Note: the PDK is modified. The flow below ran on IHP SG13G2 with a modified .lib file, in which the cells' delays, pin capacitances and power were randomly rescaled. The results are therefore not those of the original IHP SG13G2. The other PDK files (.lef, .gds, wire RC) are unchanged.

==> config.mk <==
export PLATFORM = ihp-sg13g2
export DESIGN_NAME = music_score_sequencer
export DESIGN_NICKNAME = d
export VERILOG_FILES = /design/src/rtl/music_score_sequencer.sv
export SDC_FILE = /design/constraint.sdc
export NUM_CORES = 1
export LEC_CHECK = 0
export BUFFER_PORTS_ARGS = -buffer_cell sg13g2_buf_2
export CORE_MARGIN = 20
export CORE_UTILIZATION = 40
export CTS_BUF_LIST = sg13g2_buf_4 sg13g2_buf_8
export DETAILED_ROUTE_END_ITERATION = 12
export GPL_TIMING_DRIVEN = 0
export LIB_FILES = /design/modified/sg13g2_stdcell_typ_1p20V_25C.lib
export SYNTH_ARGS = -nofsm -noshare
export SYNTH_HDL_FRONTEND = slang
export SYNTH_SLANG_ARGS = --single-unit
==> constraint.sdc <==
create_clock -name Clock -period 1.6 [get_ports Clock]
set_input_delay 0.16 -clock Clock [delete_from_list [all_inputs] [get_ports Clock]]
set_output_delay 0.16 -clock Clock [all_outputs]
set_load 0.01 [all_outputs]
==> src/rtl/music_score_sequencer.sv <==
// Score sequencer: fetches key/duration pairs, times notes with a tempo prescaler.
// Define MUSIC_SCORE_LOOP_EN to repeat the score from StartAddress at each zero key.
module music_score_sequencer #(
    parameter int AddressBits = 5,
    parameter int DataLength  = 4,
    parameter int TimeBits    = 4,
    parameter int TickDivide  = 50000,
    parameter int GapCycles   = 1000
) (
    input  logic                   Clock,
    input  logic                   Reset,
    input  logic                   Start,
    input  logic                   Stop,
    input  logic                   Pause,
    input  logic [AddressBits-1:0] StartAddress,
    input  logic [DataLength-1:0]  KeyInput,
    input  logic [TimeBits-1:0]    TimeInput,
    output logic [AddressBits-1:0] Address,
    output logic [DataLength-1:0]  KeyOut,
    output logic                   NoteStrobe,
    output logic                   EndofScore,
    output logic                   Playing
);

    localparam int PW = (TickDivide > 1) ? $clog2(TickDivide) : 1;
    localparam int GW = (GapCycles > 1) ? $clog2(GapCycles) : 1;
    localparam logic [PW-1:0] PTerm = PW'(TickDivide - 1);
    localparam logic [GW-1:0] GTerm = GW'(GapCycles - 1);

    typedef enum logic [1:0] {
        S_IDLE,
        S_FETCH,
        S_PLAY,
        S_GAP
    } state_t;

    state_t                 r_state, w_state;
    logic [AddressBits-1:0] r_addr, w_addr, w_addr_inc;
    logic [DataLength-1:0]  r_key, w_key;
    logic [TimeBits-1:0]    r_count, w_count;
    logic [PW-1:0]          r_presc, w_presc;
    logic [GW-1:0]          r_gap, w_gap;
    logic                   r_strobe, w_strobe;
    logic                   r_eos, w_eos;

    assign w_addr_inc = r_addr + AddressBits'(1);

    always_ff @(posedge Clock) begin
        if (Reset) begin
            r_state  <= S_IDLE;
            r_addr   <= '0;
            r_key    <= '0;
            r_count  <= '0;
            r_presc  <= '0;
            r_gap    <= '0;
            r_strobe <= 1'b0;
            r_eos    <= 1'b0;
        end else begin
            r_state  <= w_state;
            r_addr   <= w_addr;
            r_key    <= w_key;
            r_count  <= w_count;
            r_presc  <= w_presc;
            r_gap    <= w_gap;
            r_strobe <= w_strobe;
            r_eos    <= w_eos;
        end
    end

    // Stop beats Start, Start beats everything the current state would do.
    always_comb begin
        w_state  = r_state;
        w_addr   = r_addr;
        w_key    = r_key;
        w_count  = r_count;
        w_presc  = r_presc;
        w_gap    = r_gap;
        w_strobe = 1'b0;
        w_eos    = 1'b0;
        if (Stop) begin
            w_state = S_IDLE;
            w_addr  = StartAddress;
        end else if (Start) begin
            w_state = S_FETCH;
            w_addr  = StartAddress;
        end else begin
            unique case (r_state)
                S_IDLE: begin
                    w_addr = StartAddress;
                end
                S_FETCH: begin
                    if (KeyInput == '0) begin
                        w_eos  = 1'b1;
                        w_addr = StartAddress;
`ifdef MUSIC_SCORE_LOOP_EN
                        w_state = S_FETCH;
`else
                        w_state = S_IDLE;
`endif
                    end else if (TimeInput == '0) begin
                        w_addr = w_addr_inc;
                    end else begin
                        w_key    = KeyInput;
                        w_count  = TimeInput;
                        w_presc  = '0;
                        w_state  = S_PLAY;
                        w_strobe = 1'b1;
                    end
                end
                S_PLAY: begin
                    if (!Pause) begin
                        if (r_presc != PTerm) begin
                            w_presc = r_presc + PW'(1);
                        end else begin
                            w_presc = '0;
                            w_count = r_count - TimeBits'(1);
                            if (r_count == TimeBits'(1)) begin
                                if (GapCycles == 0) begin
                                    w_state = S_FETCH;
                                    w_addr  = w_addr_inc;
                                end else begin
                                    w_state = S_GAP;
                                    w_gap   = '0;
                                end
                            end
                        end
                    end
                end
                S_GAP: begin
                    if (!Pause) begin
                        if (r_gap != GTerm) begin
                            w_gap = r_gap + GW'(1);
                        end else begin
                            w_gap   = '0;
                            w_state = S_FETCH;
                            w_addr  = w_addr_inc;
                        end
                    end
                end
                default: begin
                    w_state = S_IDLE;
                end
            endcase
        end
    end

    assign Address    = r_addr;
    assign KeyOut     = (r_state == S_PLAY && !Pause) ? r_key : '0;
    assign NoteStrobe = r_strobe;
    assign EndofScore = r_eos;
    assign Playing    = (r_state != S_IDLE);

endmodule

==> ihp-sg13g2_excerpts/config.mk <==
# Some lines of ihp-sg13g2/config.mk
# A value set with ?= is a default, which the design's own settings replace.
export DONT_USE_CELLS += \
sg13g2_lgcp_1 \
sg13g2_sighold \
sg13g2_slgcp_1 \
sg13g2_dfrbp_2
export IO_PLACER_V ?= Metal2
export IO_PLACER_H ?= Metal3
export MIN_ROUTING_LAYER    ?= Metal2
export MAX_ROUTING_LAYER    ?= Metal5
==> ihp-sg13g2_excerpts/tech.lef <==
# Some lines of ihp-sg13g2/lef/sg13g2_tech.lef
LAYER Metal1
  TYPE ROUTING ;
  DIRECTION HORIZONTAL ;
  PITCH 0.42 ;
  WIDTH 0.16 ;
END Metal1
LAYER Metal2
  TYPE ROUTING ;
  DIRECTION VERTICAL ;
  PITCH 0.48 ;
  WIDTH 0.20 ;
END Metal2
LAYER Metal3
  TYPE ROUTING ;
  DIRECTION HORIZONTAL ;
  PITCH 0.42 ;
  WIDTH 0.20 ;
END Metal3
LAYER Metal4
  TYPE ROUTING ;
  DIRECTION VERTICAL ;
  PITCH 0.48 ;
  WIDTH 0.20 ;
END Metal4
LAYER Metal5
  TYPE ROUTING ;
  DIRECTION HORIZONTAL ;
  PITCH 0.42 ;
  WIDTH 0.20 ;
END Metal5
# Some lines of ihp-sg13g2/lef/sg13g2_stdcell.lef
SITE CoreSite
  CLASS CORE ;
  SIZE 0.48 BY 3.78 ;
END CoreSite
==> ihp-sg13g2_excerpts/setRC.tcl <==
# Some lines of ihp-sg13g2/setRC.tcl
# Resistance in kohm and capacitance in pF, per um of wire. Final timing uses extracted values instead.
set_layer_rc -layer Metal2 -resistance 2.53519E-03 -capacitance 1.69121E-04
set_layer_rc -layer Metal3 -resistance 1.54329E-03 -capacitance 1.82832E-04
set_layer_rc -layer Metal4 -resistance 6.31424E-04 -capacitance 1.66454E-04
set_layer_rc -layer Metal5 -resistance 6.84051E-04 -capacitance 8.57431E-05
set_wire_rc -signal -resistance 2.07259E-03 -capacitance 1.73072E-04
set_wire_rc -clock -resistance 2.48603E-03 -capacitance 1.44812E-04
==> ihp-sg13g2_excerpts/modified/cells.lib <==
/* Modified .lib (not the original IHP SG13G2 values) */
/* An excerpt, not the whole library; the values are the modified ones that the flow read. It holds,
   for a selection of cell families, the type with the most instances after synthesis of run 1. It
   also covers part of the worst setup path after layout of run 1. Some of that path's arcs have
   their delay table, with only the index points near the path's slews and loads. The other tables
   are samples, cut to their first index points. Everything else is left out. */
/* /design/modified/sg13g2_stdcell_typ_1p20V_25C.lib (modified) */
library (sg13g2_stdcell_typ_1p20V_25C) {
  delay_model : table_lookup;
  capacitive_load_unit (1,pf);
  leakage_power_unit : "1pW";
  time_unit : "1ns";
  voltage_unit : "1V";
  nom_voltage : 1.2;
  power_lut_template (POWER_7x7ds1) {
    variable_1 : input_transition_time;
    variable_2 : total_output_net_capacitance;
  }
  lu_table_template (TIMING_DELAY_7x7ds1) {
    variable_1 : input_net_transition;
    variable_2 : total_output_net_capacitance;
  }
  power_lut_template (passive_POWER_7x1ds1) {
    variable_1 : input_transition_time;
  }
  cell (sg13g2_a21oi_1) {
    area : 9.072;
    cell_leakage_power : 88.1473;
    pin (Y) {
      direction : "output";
      function : "!((A1*A2)+B1)";
      internal_power () {
        related_pin : "B1";
        rise_power (POWER_7x7ds1) {
          index_1 ("0.0186, 0.0966");
          index_2 ("0.001, 0.0234");
          values ( \
            "0.00224888, 0.00269757", \
            "0.00218927, 0.00244801" \
          );
        }
      }
    }
    pin (A1) {
      direction : "input";
      capacitance : 0.00325503;
    }
    pin (A2) {
      direction : "input";
      capacitance : 0.00329345;
    }
    pin (B1) {
      direction : "input";
      capacitance : 0.00310855;
    }
  }
  cell (sg13g2_a21oi_2) {
    area : 14.5152;
    pin (Y) {
      direction : "output";
      function : "!((A1*A2)+B1)";
      timing () {
        related_pin : "A2";
        timing_sense : negative_unate;
        timing_type : combinational;
        cell_fall (TIMING_DELAY_7x7ds1) {
          index_1 ("0.174, 0.3294, 0.6408");
          index_2 ("0.001, 0.0468");
          values ( \
            "0.097033, 0.23249", \
            "0.124645, 0.292174", \
            "0.161401, 0.385401" \
          );
        }
      }
    }
    pin (A1) {
      direction : "input";
      capacitance : 0.00627808;
    }
    pin (A2) {
      direction : "input";
      capacitance : 0.0065667;
    }
    pin (B1) {
      direction : "input";
      capacitance : 0.00609132;
    }
  }
  cell (sg13g2_and2_1) {
    area : 9.072;
    cell_leakage_power : 104.584;
    pin (X) {
      direction : "output";
      function : "(A*B)";
      timing () {
        related_pin : "A";
        timing_sense : positive_unate;
        timing_type : combinational;
        cell_rise (TIMING_DELAY_7x7ds1) {
          index_1 ("0.0186, 0.0966");
          index_2 ("0.001, 0.0234");
          values ( \
            "0.0841978, 0.171554", \
            "0.125079, 0.213671" \
          );
        }
      }
    }
    pin (A) {
      direction : "input";
      capacitance : 0.00249171;
    }
    pin (B) {
      direction : "input";
      capacitance : 0.0024854;
    }
  }
  cell (sg13g2_buf_1) {
    area : 7.2576;
    cell_leakage_power : 76.1187;
    pin (X) {
      direction : "output";
      function : "A";
    }
    pin (A) {
      direction : "input";
      capacitance : 0.00237656;
    }
  }
  cell (sg13g2_buf_2) {
    area : 9.072;
    pin (X) {
      direction : "output";
      function : "A";
      timing () {
        related_pin : "A";
        timing_sense : positive_unate;
        timing_type : combinational;
        cell_fall (TIMING_DELAY_7x7ds1) {
          index_1 ("0.0966, 0.174, 0.3294");
          index_2 ("0.001, 0.0468");
          values ( \
            "0.111928, 0.184171", \
            "0.139359, 0.213793", \
            "0.178059, 0.257965" \
          );
        }
      }
    }
    pin (A) {
      direction : "input";
      capacitance : 0.00275022;
    }
  }
  cell (sg13g2_dfrbpq_1) {
    area : 48.9888;
    cell_leakage_power : 398.202;
    pin (Q) {
      direction : "output";
      function : "IQ";
    }
    pin (CLK) {
      direction : "input";
      capacitance : 0.00312974;
      internal_power () {
        rise_power (passive_POWER_7x1ds1) {
          index_1 ("0.0186, 0.0966");
          values ( \
            "0.0146922, 0.0141785" \
          );
        }
      }
    }
    pin (D) {
      direction : "input";
      capacitance : 0.00160417;
    }
    pin (RESET_B) {
      direction : "input";
      capacitance : 0.00574793;
    }
    ff (IQ,IQN) {
      clear : "RESET_B'";
      clocked_on : "CLK";
      next_state : "D";
    }
  }
  cell (sg13g2_dfrbpq_2) {
    area : 50.8032;
    pin (Q) {
      direction : "output";
      function : "IQ";
      timing () {
        related_pin : "CLK";
        timing_sense : non_unate;
        timing_type : rising_edge;
        cell_fall (TIMING_DELAY_7x7ds1) {
          index_1 ("0.0186, 0.0966");
          index_2 ("0.001, 0.0468");
          values ( \
            "0.203491, 0.279586", \
            "0.249335, 0.325342" \
          );
        }
      }
    }
    pin (CLK) {
      direction : "input";
      capacitance : 0.00314034;
    }
    pin (D) {
      direction : "input";
      capacitance : 0.00160831;
    }
    pin (RESET_B) {
      direction : "input";
      capacitance : 0.00579771;
    }
    ff (IQ,IQN) {
      clear : "RESET_B'";
      clocked_on : "CLK";
      next_state : "D";
    }
  }
  cell (sg13g2_inv_1) {
    area : 5.4432;
    cell_leakage_power : 55.4428;
    pin (Y) {
      direction : "output";
      function : "!(A)";
      timing () {
        related_pin : "A";
        timing_sense : negative_unate;
        timing_type : combinational;
        cell_rise (TIMING_DELAY_7x7ds1) {
          index_1 ("0.0186, 0.0966, 0.174");
          index_2 ("0.001, 0.0234");
          values ( \
            "0.0176856, 0.0730113", \
            "0.0342567, 0.109546", \
            "0.042535, 0.138486" \
          );
        }
      }
    }
    pin (A) {
      direction : "input";
      capacitance : 0.00260938;
    }
  }
  cell (sg13g2_mux2_1) {
    area : 18.144;
    cell_leakage_power : 187.218;
    pin (X) {
      direction : "output";
      function : "(!S*A0)+(S*A1)";
      timing () {
        related_pin : "A0";
        timing_sense : positive_unate;
        timing_type : combinational;
        cell_rise (TIMING_DELAY_7x7ds1) {
          index_1 ("0.0186, 0.0966, 0.174");
          index_2 ("0.001, 0.0234");
          values ( \
            "0.06221, 0.117818", \
            "0.0901744, 0.146045", \
            "0.109204, 0.165778" \
          );
        }
      }
    }
    pin (A0) {
      direction : "input";
      capacitance : 0.00261372;
    }
    pin (A1) {
      direction : "input";
      capacitance : 0.00271153;
    }
    pin (S) {
      direction : "input";
      capacitance : 0.00474729;
    }
  }
  cell (sg13g2_nand2_1) {
    area : 7.2576;
    cell_leakage_power : 46.31;
    pin (Y) {
      direction : "output";
      function : "!(A*B)";
    }
    pin (A) {
      direction : "input";
      capacitance : 0.00265506;
    }
    pin (B) {
      direction : "input";
      capacitance : 0.00273987;
    }
  }
  cell (sg13g2_nand2b_2) {
    area : 14.5152;
    pin (Y) {
      direction : "output";
      function : "!(!A_N*B)";
      timing () {
        related_pin : "A_N";
        timing_sense : positive_unate;
        timing_type : combinational;
        cell_fall (TIMING_DELAY_7x7ds1) {
          index_1 ("0.0186, 0.0966, 0.174");
          index_2 ("0.001, 0.0468, 0.078");
          values ( \
            "0.107793, 0.240938, 0.326367", \
            "0.156655, 0.290088, 0.375626", \
            "0.19013, 0.325204, 0.410774" \
          );
        }
      }
    }
    pin (A_N) {
      direction : "input";
      capacitance : 0.00202371;
    }
    pin (B) {
      direction : "input";
      capacitance : 0.00516641;
    }
  }
  cell (sg13g2_nor2_1) {
    area : 7.2576;
    cell_leakage_power : 61.3634;
    pin (Y) {
      direction : "output";
      function : "!(A+B)";
    }
    pin (A) {
      direction : "input";
      capacitance : 0.00383126;
    }
    pin (B) {
      direction : "input";
      capacitance : 0.00367802;
    }
  }
  cell (sg13g2_nor3_2) {
    area : 16.3296;
    pin (Y) {
      direction : "output";
      function : "!(A+B+C)";
      timing () {
        related_pin : "C";
        timing_sense : negative_unate;
        timing_type : combinational;
        cell_rise (TIMING_DELAY_7x7ds1) {
          index_1 ("0.0966, 0.174");
          index_2 ("0.001, 0.0468");
          values ( \
            "0.0952525, 0.387489", \
            "0.114794, 0.429424" \
          );
        }
      }
    }
    pin (A) {
      direction : "input";
      capacitance : 0.00725721;
    }
    pin (B) {
      direction : "input";
      capacitance : 0.00724727;
    }
    pin (C) {
      direction : "input";
      capacitance : 0.00702053;
    }
  }
  cell (sg13g2_o21ai_1) {
    area : 9.072;
    cell_leakage_power : 79.7832;
    pin (Y) {
      direction : "output";
      function : "!((A1+A2)*B1)";
      timing () {
        related_pin : "A1";
        timing_sense : negative_unate;
        timing_type : combinational;
        cell_rise (TIMING_DELAY_7x7ds1) {
          index_1 ("0.0186, 0.0966");
          index_2 ("0.001, 0.0234, 0.039");
          values ( \
            "0.0882308, 0.295188, 0.436899", \
            "0.12586, 0.337962, 0.480047" \
          );
        }
      }
      timing () {
        related_pin : "A2";
        timing_sense : negative_unate;
        timing_type : combinational;
        cell_fall (TIMING_DELAY_7x7ds1) {
          index_1 ("0.0966, 0.174");
          index_2 ("0.001, 0.0234, 0.039");
          values ( \
            "0.0825866, 0.222738, 0.308559", \
            "0.0993581, 0.260901, 0.35079" \
          );
        }
      }
      internal_power () {
        related_pin : "B1";
        rise_power (POWER_7x7ds1) {
          index_1 ("0.0186, 0.0966");
          index_2 ("0.001, 0.0234");
          values ( \
            "0.00264099, 0.00344187", \
            "0.00240182, 0.0030738" \
          );
        }
      }
    }
    pin (A1) {
      direction : "input";
      capacitance : 0.00401214;
    }
    pin (A2) {
      direction : "input";
      capacitance : 0.00397531;
    }
    pin (B1) {
      direction : "input";
      capacitance : 0.00381946;
    }
  }
  cell (sg13g2_or3_1) {
    area : 12.7008;
    cell_leakage_power : 129.238;
    pin (X) {
      direction : "output";
      function : "(A+B+C)";
      timing () {
        related_pin : "A";
        timing_sense : positive_unate;
        timing_type : combinational;
        cell_rise (TIMING_DELAY_7x7ds1) {
          index_1 ("0.0186, 0.0966, 0.174");
          index_2 ("0.001, 0.0234");
          values ( \
            "0.050354, 0.103114", \
            "0.0822448, 0.135312", \
            "0.103926, 0.157845" \
          );
        }
      }
    }
    pin (A) {
      direction : "input";
      capacitance : 0.00295742;
    }
    pin (B) {
      direction : "input";
      capacitance : 0.0028815;
    }
    pin (C) {
      direction : "input";
      capacitance : 0.00273951;
    }
  }
  cell (sg13g2_tiehi) {
    area : 7.2576;
    cell_leakage_power : 53.4208;
    pin (L_HI) {
      direction : "output";
      function : "1";
    }
  }
  cell (sg13g2_xnor2_1) {
    area : 14.5152;
    cell_leakage_power : 142.18;
    pin (Y) {
      direction : "output";
      function : "!(A^B)";
      timing () {
        related_pin : "A";
        timing_sense : non_unate;
        timing_type : combinational;
        cell_rise (TIMING_DELAY_7x7ds1) {
          index_1 ("0.0186, 0.0966, 0.174");
          index_2 ("0.001, 0.0234, 0.039");
          values ( \
            "0.0636434, 0.218106, 0.323326", \
            "0.0958672, 0.255742, 0.361388", \
            "0.115885, 0.288249, 0.394808" \
          );
        }
      }
    }
    pin (A) {
      direction : "input";
      capacitance : 0.00719589;
    }
    pin (B) {
      direction : "input";
      capacitance : 0.00651304;
    }
  }
}
(results with the modified .lib)
; ---- Cells and area after synthesis of run 1, for the excerpt's cell types
[synth_cell_usage]
columns = cell, n, area_um2
row1 = dfrbpq_1, 43, 2106.5
row2 = nand2_1, 34, 246.8
row3 = o21ai_1, 32, 290.3
row4 = a21oi_1, 30, 272.2
row5 = nor2_1, 21, 152.4
row6 = inv_1, 19, 103.4
row7 = or3_1, 12, 152.4
row8 = and2_1, 10, 90.7
row9 = buf_1, 9, 65.3
row10 = xnor2_1, 4, 58.1
row11 = buf_2, 3, 27.2
row12 = mux2_1, 1, 18.1
row13 = nand2b_2, 1, 14.5
row14 = tiehi, 1, 7.3
row15 = other types (19), 105, 1266.5
row16 = all cells, 325, 4871.7

; ---- Worst setup path after layout of run 1, arc by arc
; Extracted parasitics: loads include the wires, and delays are computed at the effective capacitance, not at the whole load.
[layout_launch]
path_type = reg2reg
launch_clk_at_ns = 0.2726
[layout_arcs]
columns = cell, arc, edge_in_out, wire_delay_in_ns, input_slew_ns, load_pF, arc_delay_ns
row1 = dfrbpq_2, CLK->Q, rise->fall, 0.0000, 0.0564, 0.0224, 0.2612
row2 = buf_16, A->X, fall->fall, 0.0002, 0.0571, 0.0244, 0.0984
row3 = buf_16, A->X, fall->fall, 0.0004, 0.0250, 0.0210, 0.0802
row4 = nand2b_2, A_N->Y, fall->fall, 0.0001, 0.0231, 0.0222, 0.1720
row5 = nor3_2, C->Y, fall->rise, 0.0002, 0.1008, 0.0103, 0.1556
row6 = o21ai_1, A2->Y, rise->fall, 0.0001, 0.1472, 0.0116, 0.1666
row7 = buf_2, A->X, fall->fall, 0.0002, 0.1367, 0.0153, 0.1489
row8 = buf_8, A->X, fall->fall, 0.0002, 0.0446, 0.0331, 0.0998
row9 = o21ai_1, A1->Y, fall->rise, 0.0001, 0.0321, 0.0082, 0.1620
row10 = a21oi_2, A2->Y, rise->fall, 0.0001, 0.1776, 0.0022, 0.1013
[layout_path_end]
t_arrival_ns = 1.7200
t_required_ns = 1.7286
setup_slack_ns = 0.0086

(results with the modified .lib)
==> results of run 1 <==
-- how the worst max path moves through the flow --
stage / depth (start not counted) / from / slack [ps] / to
floorplan: 6 / r_state[1]$_SDFFE_PP0P_ / -40 / r_presc[4]$_SDFFE_PP0P_
global placement: 6 / r_state[1]$_SDFFE_PP0P_ / -400 / r_presc[14]$_SDFFE_PP0P_
detailed placement: 9 / r_state[0]$_SDFFE_PP0P_ / -730 / r_presc[4]$_SDFFE_PP0P_
CTS: 9 / r_state[1]$_SDFFE_PP0P_ / 0.9 / r_presc[9]$_SDFFE_PP0P_
global route: 8 / r_presc[0]$_SDFFE_PP0P_ / -110 / r_presc[13]$_SDFFE_PP0P_
finish: 9 / r_state[1]$_SDFFE_PP0P_ / 9 / r_presc[13]$_SDFFE_PP0P_
-- sequential cells by signal, summed over array words and instances (netlist names) --
signal,flops
r_presc,16
r_gap,10
Address,5
r_count,4
r_key,4
r_state,2
EndofScore,1
NoteStrobe,1
-- final cells by class --
class | count | area (µm²)
buffer | 12 | 140
clock buffer | 14 | 203
clock inverter | 2 | 10.9
fill | 681 | 5350
inverter | 19 | 103
multi-input combinational | 247 | 2580
sequential | 43 | 2130
tie | 43 | 312
timing repair buffer | 85 | 811
-- per-stage QoR --
step | area, µm² | TNS [ps] | instances | setup WS, ps | utilization
final | 6290 | 0 | 465 | 8.56 | 0.541
after CTS | 6110 | 0 | 449 | 0.853 | 0.525
after global placement | 5440 | -8280 | 395 | -405 | 0.468
after detailed placement | 5540 | -16020 | 409 | -734 | 0.477
after floorplan | 5190 | -141 | 367 | -41.6 | -
after global routing | 6290 | -1090 | 465 | -112 | 0.541
-- worst reg2reg max path, stage by stage (launching register included) --
cell,delay [ps]
sg13g2_dfrbpq_2,260
sg13g2_buf_16,100
sg13g2_buf_16,80
sg13g2_nand2b_2,170
sg13g2_nor3_2,160
sg13g2_o21ai_1,170
sg13g2_buf_2,150
sg13g2_buf_8,100
sg13g2_o21ai_1,160
sg13g2_a21oi_2,100
-- layout by cell type (no fill, tap or decap), types with 18 or more instances in the layout --
cell             netlist  layout
sg13g2_nand2_1        34      32
sg13g2_tiehi           1      43
sg13g2_inv_1          19      21
sg13g2_buf_4           1      18
sg13g2_nor2_1         21      18
sg13g2_a21oi_1        30      28
sg13g2_dfrbpq_1       43      31
sg13g2_buf_2           3      42
sg13g2_o21ai_1        32      32
sg13g2_buf_1           9      45
-- per-layer routing --
layer	up-vias	share of wire
Metal3	69	0.44
Metal4	0	0.034
Metal2	1221	0.53
Metal1	1433	-
Metal5	-	0
-- cells by family after synthesis --
group,share of synthesized area
compound gates,0.178
mux,0.00372
buf+inv,0.0574
other cells,0.00149
flops,0.432
xor+xnor,0.0209
simple gates,0.307
-- power breakdown --
| group | switching, W | internal [W] |
|---|---|---|
| Sequential | 0.0000102 | 0.00194 |
| Combinational | 0.0000786 | 0.0000606 |
| Clock | 0.000281 | 0.000407 |
| Total | 0.000370 | 0.00241 |
-- timing repair --
item,in CTS,in global routing
gates resized for setup,35,19
cloned,0,0
endpoints found under the hold margin,0,0
setup buffers,26,21
pin swaps,16,33
setup endpoints to repair,39,33
==> reports/metrics.csv, run 1 <==
metric,value,unit
fin_total_pwr,0.00278,W
cp_slowest_stage_delay,260,ps
period_needed,1590,ps
pins_over_their_fanout_limit,0,
clkLatencyLatePin,280,ps
track_usage,0.0618,
timing_max_transition_violations_final,0,
ys.warnings.count,1,
die-width,150,µm
synth_largest_type_area_fraction,0.432,
vias,2723,
pin_count,30,
max-cap-violations,0,
ys_seq_area_frac,0.432,
synthesis.area,4870,µm²
period_share,0.995,
drcViolationCount,0,
power_per_cell_area,442,nW/µm²
synth.top_cells.by_area,"sg13g2_dfrbpq_1 43%, sg13g2_o21ai_1 6.0%, sg13g2_a21oi_1 5.6%",
antenna_found_initial,0,
netlist.top_cell.by_area,sg13g2_dfrbpq_1,
hold_path_class,in2reg,
timing.reg2reg.setup_slack,9,ps
buffer_ports.inserted,28,
clk_root_buffer_cell,sg13g2_buf_4,
cpMaxStageDelayCell,sg13g2_dfrbpq_2,
clock_path_buffers,2,
synth_flop_cell,sg13g2_dfrbpq_1,
tightestPinTransition,466,ps
outcome,"complete, no violations",
synth_commonest_cells,"43 x sg13g2_dfrbpq_1, 34 x sg13g2_nand2_1, 32 x sg13g2_o21ai_1",
metal3_routing_resource_usage_after_global_routing,0.0983,
antenna_cells_inserted,0,
worst_setup_path_start_kind,flop,
n_tap_cell,0,
numClockSinks,43,
route.metal4.wl,359,µm
grt_setup_unrepaired,yes,
p_leak,316,nW
tritoncts,done,
regToRegEndpoint,r_presc[13]$_SDFFE_PP0P_,
worstSetupPathType,reg2reg,
cts_max_level,3,
path_cells,"buf_16, buf_16, nand2b_2, nor3_2, o21ai_1, buf_2, buf_8, o21ai_1, a21oi_2",
r2r.worst_path.cells,9,
place.gp.congestion,0.506,
global_route_track_usage_on_metal2,0.155,
hold_buffers,0,
detail_route.wirelength.metal2,5510,µm
power.ir.vdd_worst,3.88,mV
die_outline_area,22600,µm²
grt.overflow.total,0,
drt_iter0_drc,175,
crit_path_capture_type,flop,
core_region_area,11600,µm²
num_rows,28,
drt_pre_antenna_iters,4,
first_global_vias,2682,
grt_first_pass_wirelength,15800,µm
finalHoldWorstSlack,93.0,ps
clock.fmax,628,MHz
yosys.cell_count.top_type,sg13g2_dfrbpq_1,
post_synth.cell_area_avg,15.0,µm²
total_number_of_nets_in_the_final_design,478,
worst_hold_startpoint,Stop,
setup_violating_endpoint_count_in_the_final_report,0,
aggregate_routed_wire_length,10400,µm
drive_gt1_frac,0.217,
syn-instance-count,325,
via_density_per_instance,5.86,
use_metal4,0,
grt_start_max_net_pins,9,
max-slew-margin-rel,0.814,
worstPathMaxFanout,8,
skew,6.83,ps
floorplan.initialDensity,0.419,
top_usage_layer,Metal2,
antenna_violating_nets_post_route,0,
cts_inserted_buffers,9,
kind_of_cell_with_the_highest_combined_delay_on_the_critical_path,compound AO/OA/AOI/OAI gates,
worstHoldPathCells,3,
amount_of_wire_on_metal3_after_detailed_routing,4550,µm
die_h,150,µm
hpwl_detailed,7410,µm
routed_wire_length_per_instance,22.4,µm
cp_data_arrival_time,1720,ps
syn2layout_area_growth,29.1,%
critPathBufInv,4,
postSynthRegisterBits,43,
holdPathEnd,r_state[0]$_SDFFE_PP0P_,
worst-endpoint-required,1730,ps
rr_startpoint,r_state[1]$_SDFFE_PP0P_,
netlist-cell-type-count,33,
finalHoldViolations,0,
cts.reportedPaths.clkPinSlew,60,ps
Note: power is estimated with default switching activity, not from simulation.
==> run 2: changes to the inputs <==
--- a/config.mk
+++ b/config.mk
@@ -10,7 +10,6 @@
 export CORE_UTILIZATION = 40
 export CTS_BUF_LIST = sg13g2_buf_4 sg13g2_buf_8
 export DETAILED_ROUTE_END_ITERATION = 12
-export GPL_TIMING_DRIVEN = 0
 export LIB_FILES = /design/modified/sg13g2_stdcell_typ_1p20V_25C.lib
 export SYNTH_ARGS = -nofsm -noshare
 export SYNTH_HDL_FRONTEND = slang
==> constraint.sdc (replaced) <==
create_clock -name Clock -period 1.8 [get_ports Clock]
set_input_delay 0.18 -clock Clock [delete_from_list [all_inputs] [get_ports Clock]]
set_output_delay 0.18 -clock Clock [all_outputs]
set_load 0.01 [all_outputs]
(results with the modified .lib)
==> reports/metrics.csv, run 2 (same netlist as run 1, synthesis figures left out) <==
metric,value,unit,change
clk_root_buffer_cell,sg13g2_buf_4,,
outcome,"complete, no violations",,
regToRegEndpoint,r_gap[8]$_SDFFE_PP0P_,,
layout.cells.most_common_list,"43 x sg13g2_dfrbpq_1, 43 x sg13g2_tiehi, 38 x sg13g2_buf_1",,
clock_path_buffers,2,,unchanged
antenna_violating_nets_post_route,0,,unchanged
antenna_found_initial,0,,unchanged
cp-startpoint,r_gap[1]$_SDFFE_PP0P_,,
antenna_cells_inserted,0,,unchanged
power_per_cell_area,420,nW/µm²,-5.1%
rr_startpoint,r_gap[1]$_SDFFE_PP0P_,,
drive_gt1_frac,0.126,,-0.0913
top_register,r_presc,,
tightestPinTransition,415,ps,-51.0 ps
n_tap_cell,0,,unchanged
tritoncts,done,,
die_h,150,µm,unchanged
power.ir.vdd_worst,3.50,mV,-9.9%
setup_violating_endpoint_count_in_the_final_report,0,,unchanged
finalHoldViolations,0,,unchanged
cpMaxStageDelayCell,sg13g2_nor4_1,,
numClockSinks,43,,unchanged
num_rows,28,,unchanged
vias,2588,,-5.0%
period_share,0.949,,-0.0457
multi_input_area,2500,µm²,-3.2%
max-cap-violations,0,,unchanged
pins_over_their_fanout_limit,0,,unchanged
drcViolationCount,0,,unchanged
crit_path_capture_type,flop,,
layout.cells.non_filler,437,,-6.0%
core_region_area,11600,µm²,unchanged
r2r.worst_path.cells,5,,-4
floorplan.initialDensity,0.419,,unchanged
fin_total_pwr,0.00243,W,-12%
aggregate_routed_wire_length,9280,µm,-11%
pin_count,30,,unchanged
buffer_ports.inserted,29,,+3.6%
cts.reportedPaths.clkPinSlew,60,ps,about the same
routed_wire_length_per_instance,21.2,µm,-5.2%
regArea,2110,µm²,-1.0%
p_leak,336,nW,+6.4%
via_density_per_instance,5.92,,+1.1%
syn2layout_area_growth,19.0,%,
clock.fmax,585,MHz,-6.8%
largest_reg_flops,16,,unchanged
cts_max_level,3,,unchanged
hold_path_class,in2reg,,
worstSetupPathType,reg2reg,,
crit_end,r_gap[8]$_SDFFE_PP0P_,,
place.detailed.instances,422,,+3.2%
cp_data_arrival_time,1820,ps,+100 ps
total_number_of_nets_in_the_final_design,452,,-5.4%
timing_max_transition_violations_final,0,,unchanged
max-slew-margin-rel,0.835,,+0.0204
die_outline_area,22600,µm²,unchanged
drt_iter0_drc,164,,-6.3%
grt_start_max_net_pins,9,,unchanged
skew,5.52,ps,-1.31 ps
path_cells,"nand3_1, nor4_1, nand4_1, a21o_1, a221oi_1",,
hpwl_detailed,7180,µm,-3.2%
grt.overflow.total,0,,unchanged
die-width,150,µm,unchanged
first_global_vias,2628,,-2.0%
clkLatencyLatePin,270,ps,about the same
cp_slowest_stage_delay,400,ps,+140 ps
worstPathMaxFanout,6,,-2
worst_setup_path_start_kind,flop,,
grt_first_pass_wirelength,15000,µm,-4.6%
drt_pre_antenna_iters,4,,unchanged
worst-endpoint-required,1910,ps,+180 ps
period_needed,1710,ps,+117 ps
fillCellCount,715,,+5.0%
cts_inserted_buffers,9,,unchanged
track_usage,0.0582,,-0.00361
timing.reg2reg.setup_slack,90,ps,+80 ps
place.gp.congestion,0.507,,+0.26%
[run 2: changes by cell type in the layout (fill, tap and decap cells not counted), sizes merged]
cell,change
buf,-26
inv,-2
[run 2: power breakdown]
| part | internal (W) | switching (W) | total [W] |
|---|---|---|---|
| clock | 0.000356 | 0.000235 | 0.000592 |
| combinational | 0.0000425 | 0.0000625 | 0.000105 |
| sequential | 0.00173 | 0.0000102 | 0.00174 |
| total | 0.00213 | 0.000308 | 0.00243 |
[run 2: final cells by class]
| cell class | instances | area share |
|---|---|---|
| inverters | 19 | 0.0178 |
| flip-flops and latches | 43 | 0.363 |
| tie cells | 43 | 0.0538 |
| clock buffers | 14 | 0.0351 |
| repair buffers | 71 | 0.0992 |
| multi-input cells | 247 | 0.431 |
[run 2: repair_timing]
action | CTS | global route
resized for setup | 0 | 2
setup buffers | 0 | 1
setup endpoints to repair | 0 | 11
hold buffers | 0 | 0
[run 2: metal layers]
| metal | track usage | vias up | share of wire | routed length (µm) |
|---|---|---|---|---|
| Metal1 | - | 1379 | - | - |
| Metal2 | 0.141 | 1151 | 0.52 | 4810 |
| Metal3 | 0.0964 | 56 | 0.45 | 4210 |
| Metal4 | 0.000207 | 2 | 0.027 | 253 |
| Metal5 | 0 | - | 0.00032 | 3 |
[run 2: worst min-delay path by stage]
stage	cells past startpoint	endpoint	startpoint
floorplan	2	r_state[0]$_SDFFE_PP0P_	Stop
global placement	2	r_gap[8]$_SDFFE_PP0P_	r_gap[8]$_SDFFE_PP0P_
detailed placement	2	r_gap[8]$_SDFFE_PP0P_	r_gap[8]$_SDFFE_PP0P_
CTS	3	r_state[0]$_SDFFE_PP0P_	Stop
global route	3	r_state[0]$_SDFFE_PP0P_	Stop
finish	3	r_state[0]$_SDFFE_PP0P_	Stop
[run 2: critical path: cells and delay by family, from the launching register on]
| family | cells | cell delay [ps] |
|---|---|---|
| AND/OR/NAND/NOR | 3 | 920 |
| flip-flops | 1 | 290 |
| AO/OA/AOI/OAI | 2 | 330 |
[run 2: stage by stage]
step / hold slack, ps / TNS (ps) / setup WS, ps / instance area, µm² / utilization
6_report: 106 / 0 / 91.8 / 5800 / 0.498
5_1_grt: 92.6 / -5.35 / -4.00 / 5800 / 0.498
4_1_cts: 89.1 / 0 / 1.46 / 5770 / 0.496
3_5_place_dp: 354 / 0 / 39.5 / 5570 / 0.479
3_3_place_gp: 356 / 0 / 59.9 / 5570 / 0.479
2_1_floorplan: 293 / 0 / 114 / 5180 / -
